$ cat src/rtl/sseg_scan_if.sv
// Bus between a seven-segment scan controller and the logic that feeds it.
// The master supplies the value, its load strobe and the digit enables.
// The slave (the scan controller) returns the digit drive and status signals.
interface sseg_scan_if;
  logic [15:0] value;
  logic        load;
  logic [3:0]  digit_en;
  logic [3:0]  num;
  logic [3:0]  an;
  logic [1:0]  digit_idx;
  logic        pending;
  logic        frame_start;

  modport master (
    output value, load, digit_en,
    input  num, an, digit_idx, pending, frame_start
  );

  modport slave (
    input  value, load, digit_en,
    output num, an, digit_idx, pending, frame_start
  );
endinterface

$ cat src/rtl/sseg_scan_ctrl.sv
// Four-digit seven-segment scan controller.
// Each digit is lit for TICK_DIV cycles, then all anodes are off for BLANK_CYC
// cycles to suppress ghosting. New values wait in a shadow register and are
// committed only at the frame boundary, so a digit is never torn.
module sseg_scan_ctrl #(
  parameter int TICK_DIV  = 100000,
  parameter int BLANK_CYC = 2000,
  parameter int LZB       = 1
) (
  input logic       clk,
  input logic       reset,
  sseg_scan_if.slave bus
);

  typedef enum logic {SHOW, BLANK} state_t;

  localparam logic [23:0] SHOW_LAST  = 24'(TICK_DIV - 1);
  localparam logic [23:0] BLANK_LAST = (BLANK_CYC > 0) ? 24'(BLANK_CYC - 1) : 24'd0;
  localparam bit          NO_BLANK   = (BLANK_CYC == 0);

  state_t      state_q, state_n;
  logic [1:0]  idx_q, idx_n;
  logic [23:0] cnt_q, cnt_n;
  logic [15:0] disp_q, disp_n;
  logic [15:0] shadow_q, shadow_n;
  logic        pending_q, pending_n;
  logic        fs_q;
  logic        boot_q;
  logic [3:0]  num_q, num_n;
  logic [3:0]  an_q, an_n;
  logic        wrap;

  // A digit is dark when disabled, or (with LZB) when it and every digit
  // above it hold zero. Digit 0 always shows so a zero value reads "0".
  function automatic logic digit_dark(input logic [15:0] d, input logic [1:0] k,
                                      input logic [3:0] en);
    logic upper_zero;
    upper_zero = 1'b1;
    for (int j = 0; j < 4; j++)
      if (j >= int'(k) && d[4*j +: 4] != 4'h0) upper_zero = 1'b0;
    return !en[k] || ((LZB != 0) && (k != 2'd0) && upper_zero);
  endfunction

  // Next state, commit and output values, so every output is registered
  // together with the state it belongs to.
  always_comb begin
    state_n   = state_q;
    idx_n     = idx_q;
    cnt_n     = cnt_q + 24'd1;
    wrap      = 1'b0;
    case (state_q)
      SHOW: begin
        if (cnt_q == SHOW_LAST) begin
          cnt_n = 24'd0;
          if (NO_BLANK) begin
            idx_n = idx_q + 2'd1;
            wrap  = (idx_q == 2'd3);
          end else begin
            state_n = BLANK;
          end
        end
      end
      BLANK: begin
        if (cnt_q == BLANK_LAST) begin
          cnt_n   = 24'd0;
          state_n = SHOW;
          idx_n   = idx_q + 2'd1;
          wrap    = (idx_q == 2'd3);
        end
      end
      default: begin
        state_n = SHOW;
        cnt_n   = 24'd0;
      end
    endcase

    // A load landing on the commit edge goes straight to the display.
    shadow_n  = bus.load ? bus.value : shadow_q;
    disp_n    = disp_q;
    pending_n = pending_q;
    if (wrap) begin
      pending_n = 1'b0;
      if (bus.load)       disp_n = bus.value;
      else if (pending_q) disp_n = shadow_q;
    end else if (bus.load) begin
      pending_n = 1'b1;
    end

    num_n = num_q;
    an_n  = 4'b1111;
    if (state_n == SHOW) begin
      num_n = disp_n[{idx_n, 2'b00} +: 4];
      if (!digit_dark(disp_n, idx_n, bus.digit_en))
        an_n = ~(4'b0001 << idx_n);
    end
  end

  // State, counter, buffers and registered outputs.
  always_ff @(posedge clk) begin
    if (reset) begin
      state_q   <= SHOW;
      idx_q     <= 2'd0;
      cnt_q     <= 24'd0;
      disp_q    <= 16'h0000;
      shadow_q  <= 16'h0000;
      pending_q <= 1'b0;
      fs_q      <= 1'b0;
      boot_q    <= 1'b1;
      num_q     <= 4'h0;
      an_q      <= bus.digit_en[0] ? 4'b1110 : 4'b1111;
    end else begin
      state_q   <= state_n;
      idx_q     <= idx_n;
      cnt_q     <= cnt_n;
      disp_q    <= disp_n;
      shadow_q  <= shadow_n;
      pending_q <= pending_n;
      fs_q      <= wrap | boot_q;
      boot_q    <= 1'b0;
      num_q     <= num_n;
      an_q      <= an_n;
    end
  end

  assign bus.num         = num_q;
  assign bus.an          = an_q;
  assign bus.digit_idx   = idx_q;
  assign bus.pending     = pending_q;
  assign bus.frame_start = fs_q;

endmodule

$ cat src/flat_wrapper.sv
// flat-port wrapper written by rule: the top's interface ports become plain ports
module sseg_scan_ctrl_flat 
#(
  parameter int TICK_DIV  = 100000,
  parameter int BLANK_CYC = 2000,
  parameter int LZB       = 1
)
  (clk, reset, bus_value, bus_load, bus_digit_en, bus_num, bus_an, bus_digit_idx, bus_pending, bus_frame_start);
  sseg_scan_if bus_i ();
  input logic clk;
  input logic reset;
  input wire logic [$bits(bus_i.value)-1:0] bus_value;
  input wire logic [$bits(bus_i.load)-1:0] bus_load;
  input wire logic [$bits(bus_i.digit_en)-1:0] bus_digit_en;
  output wire logic [$bits(bus_i.num)-1:0] bus_num;
  output wire logic [$bits(bus_i.an)-1:0] bus_an;
  output wire logic [$bits(bus_i.digit_idx)-1:0] bus_digit_idx;
  output wire logic [$bits(bus_i.pending)-1:0] bus_pending;
  output wire logic [$bits(bus_i.frame_start)-1:0] bus_frame_start;
  assign bus_i.value = bus_value;
  assign bus_i.load = bus_load;
  assign bus_i.digit_en = bus_digit_en;
  assign bus_num = bus_i.num;
  assign bus_an = bus_i.an;
  assign bus_digit_idx = bus_i.digit_idx;
  assign bus_pending = bus_i.pending;
  assign bus_frame_start = bus_i.frame_start;
  sseg_scan_ctrl #(.TICK_DIV(TICK_DIV), .BLANK_CYC(BLANK_CYC), .LZB(LZB)) u_core (.clk(clk), .reset(reset), .bus(bus_i));
endmodule
$ cat config.mk
export PLATFORM = asap7
export DESIGN_NAME = sseg_scan_ctrl_flat
export DESIGN_NICKNAME = d
export VERILOG_FILES = /design/src/rtl/sseg_scan_if.sv /design/src/rtl/sseg_scan_ctrl.sv /design/src/flat_wrapper.sv
export SDC_FILE = /design/constraint.sdc
export NUM_CORES = 1
export LEC_CHECK = 0
export ABC_AREA = 0
export ABC_CLOCK_PERIOD_IN_PS = 604
export BUFFER_PORTS_ARGS = -buffer_cell BUFx3_ASAP7_75t_R
export CAP_MARGIN = 20
export CELL_PAD_IN_SITES_DETAIL_PLACEMENT = 0
export CELL_PAD_IN_SITES_GLOBAL_PLACEMENT = 1
export CORE_MARGIN = 1
export CORE_UTILIZATION = 51
export CORNER = BC
export CTS_CLUSTER_DIAMETER = 25
export CTS_CLUSTER_SIZE = 16
export DETAILED_ROUTE_END_ITERATION = 7
export PLACE_DENSITY = 0.95
export SLEW_MARGIN = 20
export SYNTH_ARGS = -nofsm -noshare
export SYNTH_HDL_FRONTEND = slang
export SYNTH_SLANG_ARGS = --single-unit
$ cat constraint.sdc
# times in ps, capacitances in fF
create_clock -name clk -period 604 [get_ports clk]
set_input_delay 30.2 -clock clk [delete_from_list [all_inputs] [get_ports clk]]
set_output_delay 30.2 -clock clk [all_outputs]
set_load 5 [all_outputs]
**Word level (Yosys, flattened, before mapping)**

Cells that the tools add are included.

- Reduce and logical (&&, ||, !) cells: 12
- Order comparisons: 4
- Add/subtract/negate cells: 2
- Multiplexer cells: 25
- Shift operators: 2
- Equal/unequal tests: 3
- Bitwise logic cells: 3

Operators by type and width:

| kind | count |
|---|---|
| $mux W16 | 3 |
| $mux W24 | 2 |
| $pmux W24 S2 | 1 |
| $add A24 B1 Y24 const B | 1 |
| $eq A24 B11 Y1 const B | 1 |
| $eq A24 B17 Y1 const B | 1 |
| $reduce_bool A4 Y1 | 4 |
| $shiftx A16 B5 Y4 | 1 |
| $mux W1 | 12 |
| $mux W4 | 3 |
| $ge A1 B2 Y1 const A | 2 |
| $logic_and A1 B1 Y1 | 4 |
| $mux W2 | 2 |
| $not A4 Y4 | 1 |
| $shl A1 B2 Y4 const A | 1 |
| $lt A2 B3 Y1 const B | 1 |
| $add A2 B1 Y2 const B | 1 |
| $bmux W1 S2 | 1 |
| $eq A2 B2 Y1 const B | 1 |
| $ge A2 B2 Y1 const A | 1 |
| $pmux W1 S2 | 1 |
| $reduce_bool A2 Y1 | 1 |
| $reduce_or A2 Y1 | 1 |
| $logic_not A1 Y1 | 1 |
| other kinds (3) | 3 |

- Flip-flop bits (word level): 70
- Output and inout port bits: 12
- Input port bits: 23

**Depth between registers and ports, before layout**

Gate-level depths: netlist (run 1).

- Word-level depth: 16
- Depth in mapped cells: 10
- Gate-level depth less buffers: 8

**Least setup slack after synthesis (run 1)**

No wires, ideal clock.

- Path kind: register to register
- From: reg u_core.cnt_q[0]
- To: reg u_core.cnt_q[23]
- Setup slack: 277.2 ps
- Cell stages (with the launch flop): 9
- Period minus slack after synthesis: 326.8 ps
- Data required time: 589.1 ps
- Path buffers: 0
- Data arrival time: 311.9 ps
- Library setup time: 14.9 ps
- Cells stage by stage: DFFHQNx1 OR5x1 OR5x1 OR5x1 OR5x1 OR3x1 OR3x1 XOR2x2 AND2x4

- Cells in the longest elaborated chain, start to end: 3

Ends and longest elaborated chain:

| element | line | RTL |
|---|---|---|
| start, declared | sseg_scan_ctrl.sv:23 | `logic [23:0] cnt_q, cnt_n;` |
| start signal, assigned | sseg_scan_ctrl.sv:114 | `cnt_q <= cnt_n;` |
| $add A24 B1 Y24, or another cell as far along | sseg_scan_ctrl.sv:49 | `cnt_n = cnt_q + 24'd1;` |
| $mux W24 (on tied branches) | sseg_scan_ctrl.sv:64, sseg_scan_ctrl.sv:53 |  |
| $pmux W24 S2 (*) | sseg_scan_ctrl.sv:51 | `case (state_q)` |

Mark *: on every way between the ends. The rest lies on a longest branch, timed or not.
A chain may end at the register's enable or synchronous reset.

**Worst setup path after layout (run 1)**

Same ends and word-level chain as after synthesis.

==> results of run 1 <==
-- cell type report --
cell class	count	area (µm²)	share of cell area, %
clock inverter	5	1.02	1.80
clock buffer	11	1.53	2.69
multi-input combinational	259	26.6	46.7
sequential	70	20.4	35.9
tap	72	2.10	3.69
inverter	28	1.22	2.15
timing repair buffer	48	3.99	7.03
-- critical path: stages, from the launching register on --
cell and delay [ps]:
DFFHQNx1 54, OR5x1 47, OR5x1 48, OR5x1 47, OR5x1 45, OR3x1 29
OR3x1 23, XOR2x2 25, AND2x4 13
-- cell families after synthesis --
family                 synth area share (%)
AND/OR/NAND/NOR                        33.1
XOR/XNOR                               3.27
flip-flops                             41.3
AO/OA/AOI/OAI                          17.3
buffers and inverters                  4.99
-- synthesized netlist by cell type (7+ instances only) --
cell type	n	share of area, %
NAND2x1	38	6.7
OR5x1	7	1.7
AND4x1	7	1.4
AOI21x1	10	2.4
NOR2x1	27	4.8
OR4x1	9	1.9
OAI21x1	20	4.7
OR2x2	7	1.2
BUFx2	17	2.5
AND2x2	38	6.7
OR3x1	12	2.1
AND3x1	25	4.4
OA21x2	9	1.9
INVx1	28	2.5
DFFHQNx1	70	41
AO21x1	12	2.1
-- per-layer routing --
| layer | track usage, % | share of wire [%] |
|---|---|---|
| M7 | 0 | 0 |
| M5 | 2.29 | 3.0 |
| M3 | 15.9 | 50 |
| M4 | 2.68 | 9.2 |
| M6 | 0 | 0 |
| M2 | 16.8 | 38 |
-- stage by stage --
| step | cells | cell area [µm²] | util (%) | hold WS, ps |
|---|---|---|---|---|
| finish | 493 | 56.8 | 59.8 | 2.06 |
| global route | 493 | 56.8 | 59.8 | 0.491 |
| CTS | 493 | 56.8 | 59.8 | 2.15 |
| detailed placement | 463 | 53.3 | 56.1 | 33.6 |
| global placement | 463 | 53.3 | 56.1 | 33.1 |
| floorplan | 374 | 49.4 | - | 21.0 |
-- final timing paths --
kind	depth (start not counted)	startpoint	endpoint
setup reg to reg	8	u_core.cnt_q[0]	u_core.cnt_q[23]
hold / removal	4	bus_value[6]	u_core.shadow_q[6]
setup / recovery	8	u_core.cnt_q[0]	u_core.cnt_q[23]
hold reg to reg	1	u_core.boot_q	u_core.bus.frame_start
-- flip-flops by register name, summed over array words and instances, names as in the netlist, 2 cells and up --
signal,flops
u_core.bus.num,4
u_core.cnt_q,24
u_core.disp_q,16
u_core.shadow_q,16
u_core.bus.digit_idx,2
u_core.bus.an,4
-- power breakdown --
| part | internal [W] | switching (W) |
|---|---|---|
| Combinational | 0.0000139 | 0.0000155 |
| Sequential | 0.000177 | 0.00000278 |
| Clock | 0.0000734 | 0.0000791 |
| Total | 0.000265 | 0.0000973 |
-- timing repair --
item,4_1_cts,5_1_grt
endpoints found under the hold margin,13,0
hold buffers,14,0
setup buffers,0,0
==> run summary, run 1 <==
worst vdd ir - 2.48 mV
clock sinks - 70
Starting Density - 52.0%
CTS tree - done
largest net degree at the start of global routing - 30
ys async rst share - 0%
setup TNS - 0 ps
CTS Buf Count - 9
critical path class - reg2reg
RSZ-0062 raised after global routing - no
wire length on M2 - 319 µm
share of post-route cells with drive strength above 1 - 32.1%
post-route DRC violation count - 0
via count of the first global-routing pass - 3,211
CP startpoint kind - flip-flop
crit end category - flip-flop
Arr. time, crit path - 382 ps
Slew headroom - 40.0%
most frequent cells in the layout - DFFHQNx1 (70), AND2x2 (38), NAND2x1 (38)
Total Wirelength - 840 µm
Via Count - 3,358
total power - 0.000362 W
Die W - 11.8 µm
M3 wire length - 417 µm
minimum clock period - 341 ps
Placeable Area - 95.0 µm²
worst-skew pair later-pin latency - 50 ps
synth unique cells - 30
clk_skew - 6.05 ps
post_cts resized - 0
ANT nets after route - 0
Fill cells - 477
Syn Inst Count - 374
Max clock buf depth - 2
setup ws final - 263 ps
number of I/O port buffers - 34
Hold WC Path Type - in2reg
Final #Nets - 439
Synth Warn # - 1
number of diodes - 0
Main synth FF type - DFFHQNx1
Area growth, synth to finish - 15.0%
Post-Syn Area - 49.4 µm²
DR iter-0 viols - 75
GRT Util Overall - 7.72%
drt pass-1 iters - 4
final slew viol count - 0
final setup fails - 0
grt ovf - 0
routability cong. - 0.561
Setup WS pre-CTS - 261 ps
first-pass GRT wire length - 1410 µm
wire per inst - 1.70 µm
Hold Vio Cnt, Final - 0
Leak Pwr - 35.6 nW
full die area - 140 µm²
total number of H-tree levels - 3
outcome - finished clean
routed length on M4 - 77 µm
Max FO, Critical Path - 6
syn avg cell area - 0.132 µm²
leading cell type in the layout, fill and taps excluded - DFFHQNx1
clock root cell - BUFx2
Syn Nets - 397
Clock transition at path regs - 34 ps
reg-to-reg slack, setup - 263 ps
Final HPWL DP - 631 µm
Cell Pwr Density - 6370 nW/µm²
max frequency - 2930 MHz
post-synthesis sequential area ratio - 41.3%
standard-cell rows - 36
Final period util - 56.5%
worst-margin pin slew - 192 ps
Worst EP required - 645 ps
die height - 11.8 µm
io pins - 35
#FFs+latches synth - 70
Vias/cell - 6.81
max_cap viols - 0
Power figures use the tool's default switching activity.
==> run 2, diff against run 1 <==
--- a/config.mk
+++ b/config.mk
@@ -6,18 +6,18 @@
 export NUM_CORES = 1
 export LEC_CHECK = 0
 export ABC_AREA = 0
-export ABC_CLOCK_PERIOD_IN_PS = 604
+export ABC_CLOCK_PERIOD_IN_PS = 310
 export BUFFER_PORTS_ARGS = -buffer_cell BUFx3_ASAP7_75t_R
 export CAP_MARGIN = 20
 export CELL_PAD_IN_SITES_DETAIL_PLACEMENT = 0
 export CELL_PAD_IN_SITES_GLOBAL_PLACEMENT = 1
 export CORE_MARGIN = 1
-export CORE_UTILIZATION = 51
+export CORE_UTILIZATION = 43
 export CORNER = BC
 export CTS_CLUSTER_DIAMETER = 25
 export CTS_CLUSTER_SIZE = 16
 export DETAILED_ROUTE_END_ITERATION = 7
-export PLACE_DENSITY = 0.95
+export PLACE_DENSITY = 0.89
 export SLEW_MARGIN = 20
 export SYNTH_ARGS = -nofsm -noshare
 export SYNTH_HDL_FRONTEND = slang
==> constraint.sdc (replaced) <==
# times in ps, capacitances in fF
create_clock -name clk -period 310 [get_ports clk]
set_input_delay 15.5 -clock clk [delete_from_list [all_inputs] [get_ports clk]]
set_output_delay 15.5 -clock clk [all_outputs]
set_load 5 [all_outputs]
==> run summary, run 2 (synthesis results as in run 1) <==
outcome - finished clean
Clock transition at path regs - 17 ps (-17 ps)
post-route DRC violation count - 0 (unchanged)
Arr. time, crit path - 332 ps (-50 ps)
routability cong. - 0.540 (-3.7%)
Worst EP required - 349 ps (-295 ps)
CP startpoint kind - flip-flop
Largest register FFs - 24 (unchanged)
worst vdd ir - 4.44 mV (+79%)
first-pass GRT wire length - 1410 µm (+0.36%)
clock root cell - BUFx4
CTS tree - done
Reg power frac - 55.0% (+5.2 points)
Vias/cell - 6.46 (-5.1%)
max_cap viols - 0 (unchanged)
drt pass-1 iters - 3 (-1)
crit end category - flip-flop
via count of the first global-routing pass - 3,185 (-0.81%)
number of diodes - 0 (unchanged)
Placeable Area - 113 µm² (+19%)
Leak Pwr - 37.1 nW (+4.1%)
Final period util - 94.5% (+38 points)
max frequency - 3410 MHz (+17%)
WHS - 0.821 ps (-1.24 ps)
Hold WC Path Type - in2reg
Setup WS pre-CTS - 16.2 ps (-244 ps)
DR iter-0 viols - 74 (-1.3%)
Starting Density - 43.9% (-8.1 points)
worst-skew pair later-pin latency - 47 ps (-3 ps)
minimum clock period - 293 ps (-48.5 ps)
clock share of power - 35.4% (-6.7 points)
Slew headroom - 72.6% (+33 points)
Reg with most FFs - u_core.cnt_q
Finished Layout Cells - 526 (+6.7%)
Hold Vio Cnt, Final - 0 (unchanged)
switching pwr - 0.000165 W (+70%)
Via Count - 3,399 (+1.2%)
CTS Buf Count - 9 (unchanged)
io pins - 35 (unchanged)
Total Wirelength - 839 µm (-0.12%)
Cell Pwr Density - 11,000 nW/µm² (+73%)
ANT nets after route - 0 (unchanged)
Die W - 12.7 µm (+7.4%)
placed cells - 479 (+3.5%)
most frequent cells in the layout - DFFHQNx1 (69), BUFx3 (44), AND2x2 (38), NAND2x1 (38), BUFx2 (32)
Max FO, Critical Path - 6 (unchanged)
Int Pwr - 0.000475 W (+79%)
final setup fails - 0 (unchanged)
final slew viol count - 0 (unchanged)
Final #Nets - 466 (+6.2%)
biggest regs - u_core.cnt_q (24), u_core.disp_q (16), u_core.shadow_q (16)
leading cell type in the layout, fill and taps excluded - DFFHQNx1
standard-cell rows - 39 (+8.3%)
Area growth, synth to finish - 17.7%
worst-margin pin slew - 87.7 ps (-104 ps)
total number of H-tree levels - 3 (unchanged)
setup ws final - 17.1 ps (-245 ps)
grt ovf - 0 (unchanged)
clock sinks - 70 (unchanged)
RSZ-0062 raised after global routing - no
Combinational Power Share - 9.6% (+1.5 points)
Max clock buf depth - 2 (unchanged)
share of post-route cells with drive strength above 1 - 36.4% (+4.3 points)
post_cts resized - 0 (unchanged)
Sw Share - 25.8% (-1.0 points)
critical path class - reg2reg
Final HPWL DP - 631 µm (about the same)
die height - 12.7 µm (+7.4%)
number of I/O port buffers - 34 (unchanged)
full die area - 162 µm² (+15%)
clk_skew - 2.86 ps (-3.19 ps)
GRT Util Overall - 6.64% (-1.1 points)
largest net degree at the start of global routing - 28 (-6.7%)
wire per inst - 1.60 µm (-6.4%)
run 2: stage by stage:
stage | util, % | TNS (ps) | instance area (µm²) | total power (W)
floorplan | - | -9.85 | 49.4 | 0.000405
global placement | 48.3 | 0 | 54.3 | 0.000417
detailed placement | 48.3 | 0 | 54.3 | 0.000418
CTS | 51.7 | 0 | 58.2 | 0.000643
global route | 51.7 | 0 | 58.2 | 0.000656
finish | 51.7 | 0 | 58.2 | 0.000640
run 2: layer usage:
metal	GRT usage [%]	routed length, µm	up-vias	share of wire, %
M1	-	-	1422	-
M2	14.3	344	1823	41
M3	13.2	408	123	49
M4	2.47	56	31	6.7
M5	2.45	30	0	3.6
M6	0	0	0	0
M7	0	0	-	0
run 2: repair_timing:
action	4_1_cts	5_1_grt
setup buffers	0	0
hold buffers	31	0
hold endpoints to repair	30	0
run 2: cell type report:
class | instances | area (µm²)
Clock buffer | 12 | 1.22
Clock inverter | 4 | 0.365
Fill cell | 573 | 54.4
Inverter | 28 | 1.22
Multi-Input combinational cell | 259 | 26.6
Sequential cell | 70 | 20.4
Tap cell | 78 | 2.27
Timing Repair Buffer | 75 | 6.11
run 2: final timing paths:
path / end / depth (start not counted) / startpoint / slack (ps)
max: u_core.cnt_q[23] / 8 / u_core.cnt_q[0] / 17
min: u_core.shadow_q[6] / 3 / bus_load / 0.8
max reg2reg: u_core.cnt_q[23] / 8 / u_core.cnt_q[0] / 17
min reg2reg: u_core.bus.frame_start / 1 / u_core.boot_q / 33
run 2: worst max-delay path, cell delays in order, from the launching register on:
cell and delay [ps]:
DFFHQNx2 52, OR5x1 37, OR5x1 37, OR5x1 31, OR5x1 37, OR3x1 29, OR3x1 23, XOR2x2 25
AND2x4 13
run 2: power groups by stage:
stage	Sequential (W)	Combinational, W	Clock [W]
final	0.000352	0.0000615	0.000227
after detailed placement	0.000364	0.0000531	0
after CTS	0.000352	0.0000620	0.000229
after floorplan	0.000363	0.0000414	0
after global routing	0.000352	0.0000647	0.000239
after global placement	0.000364	0.0000527	0
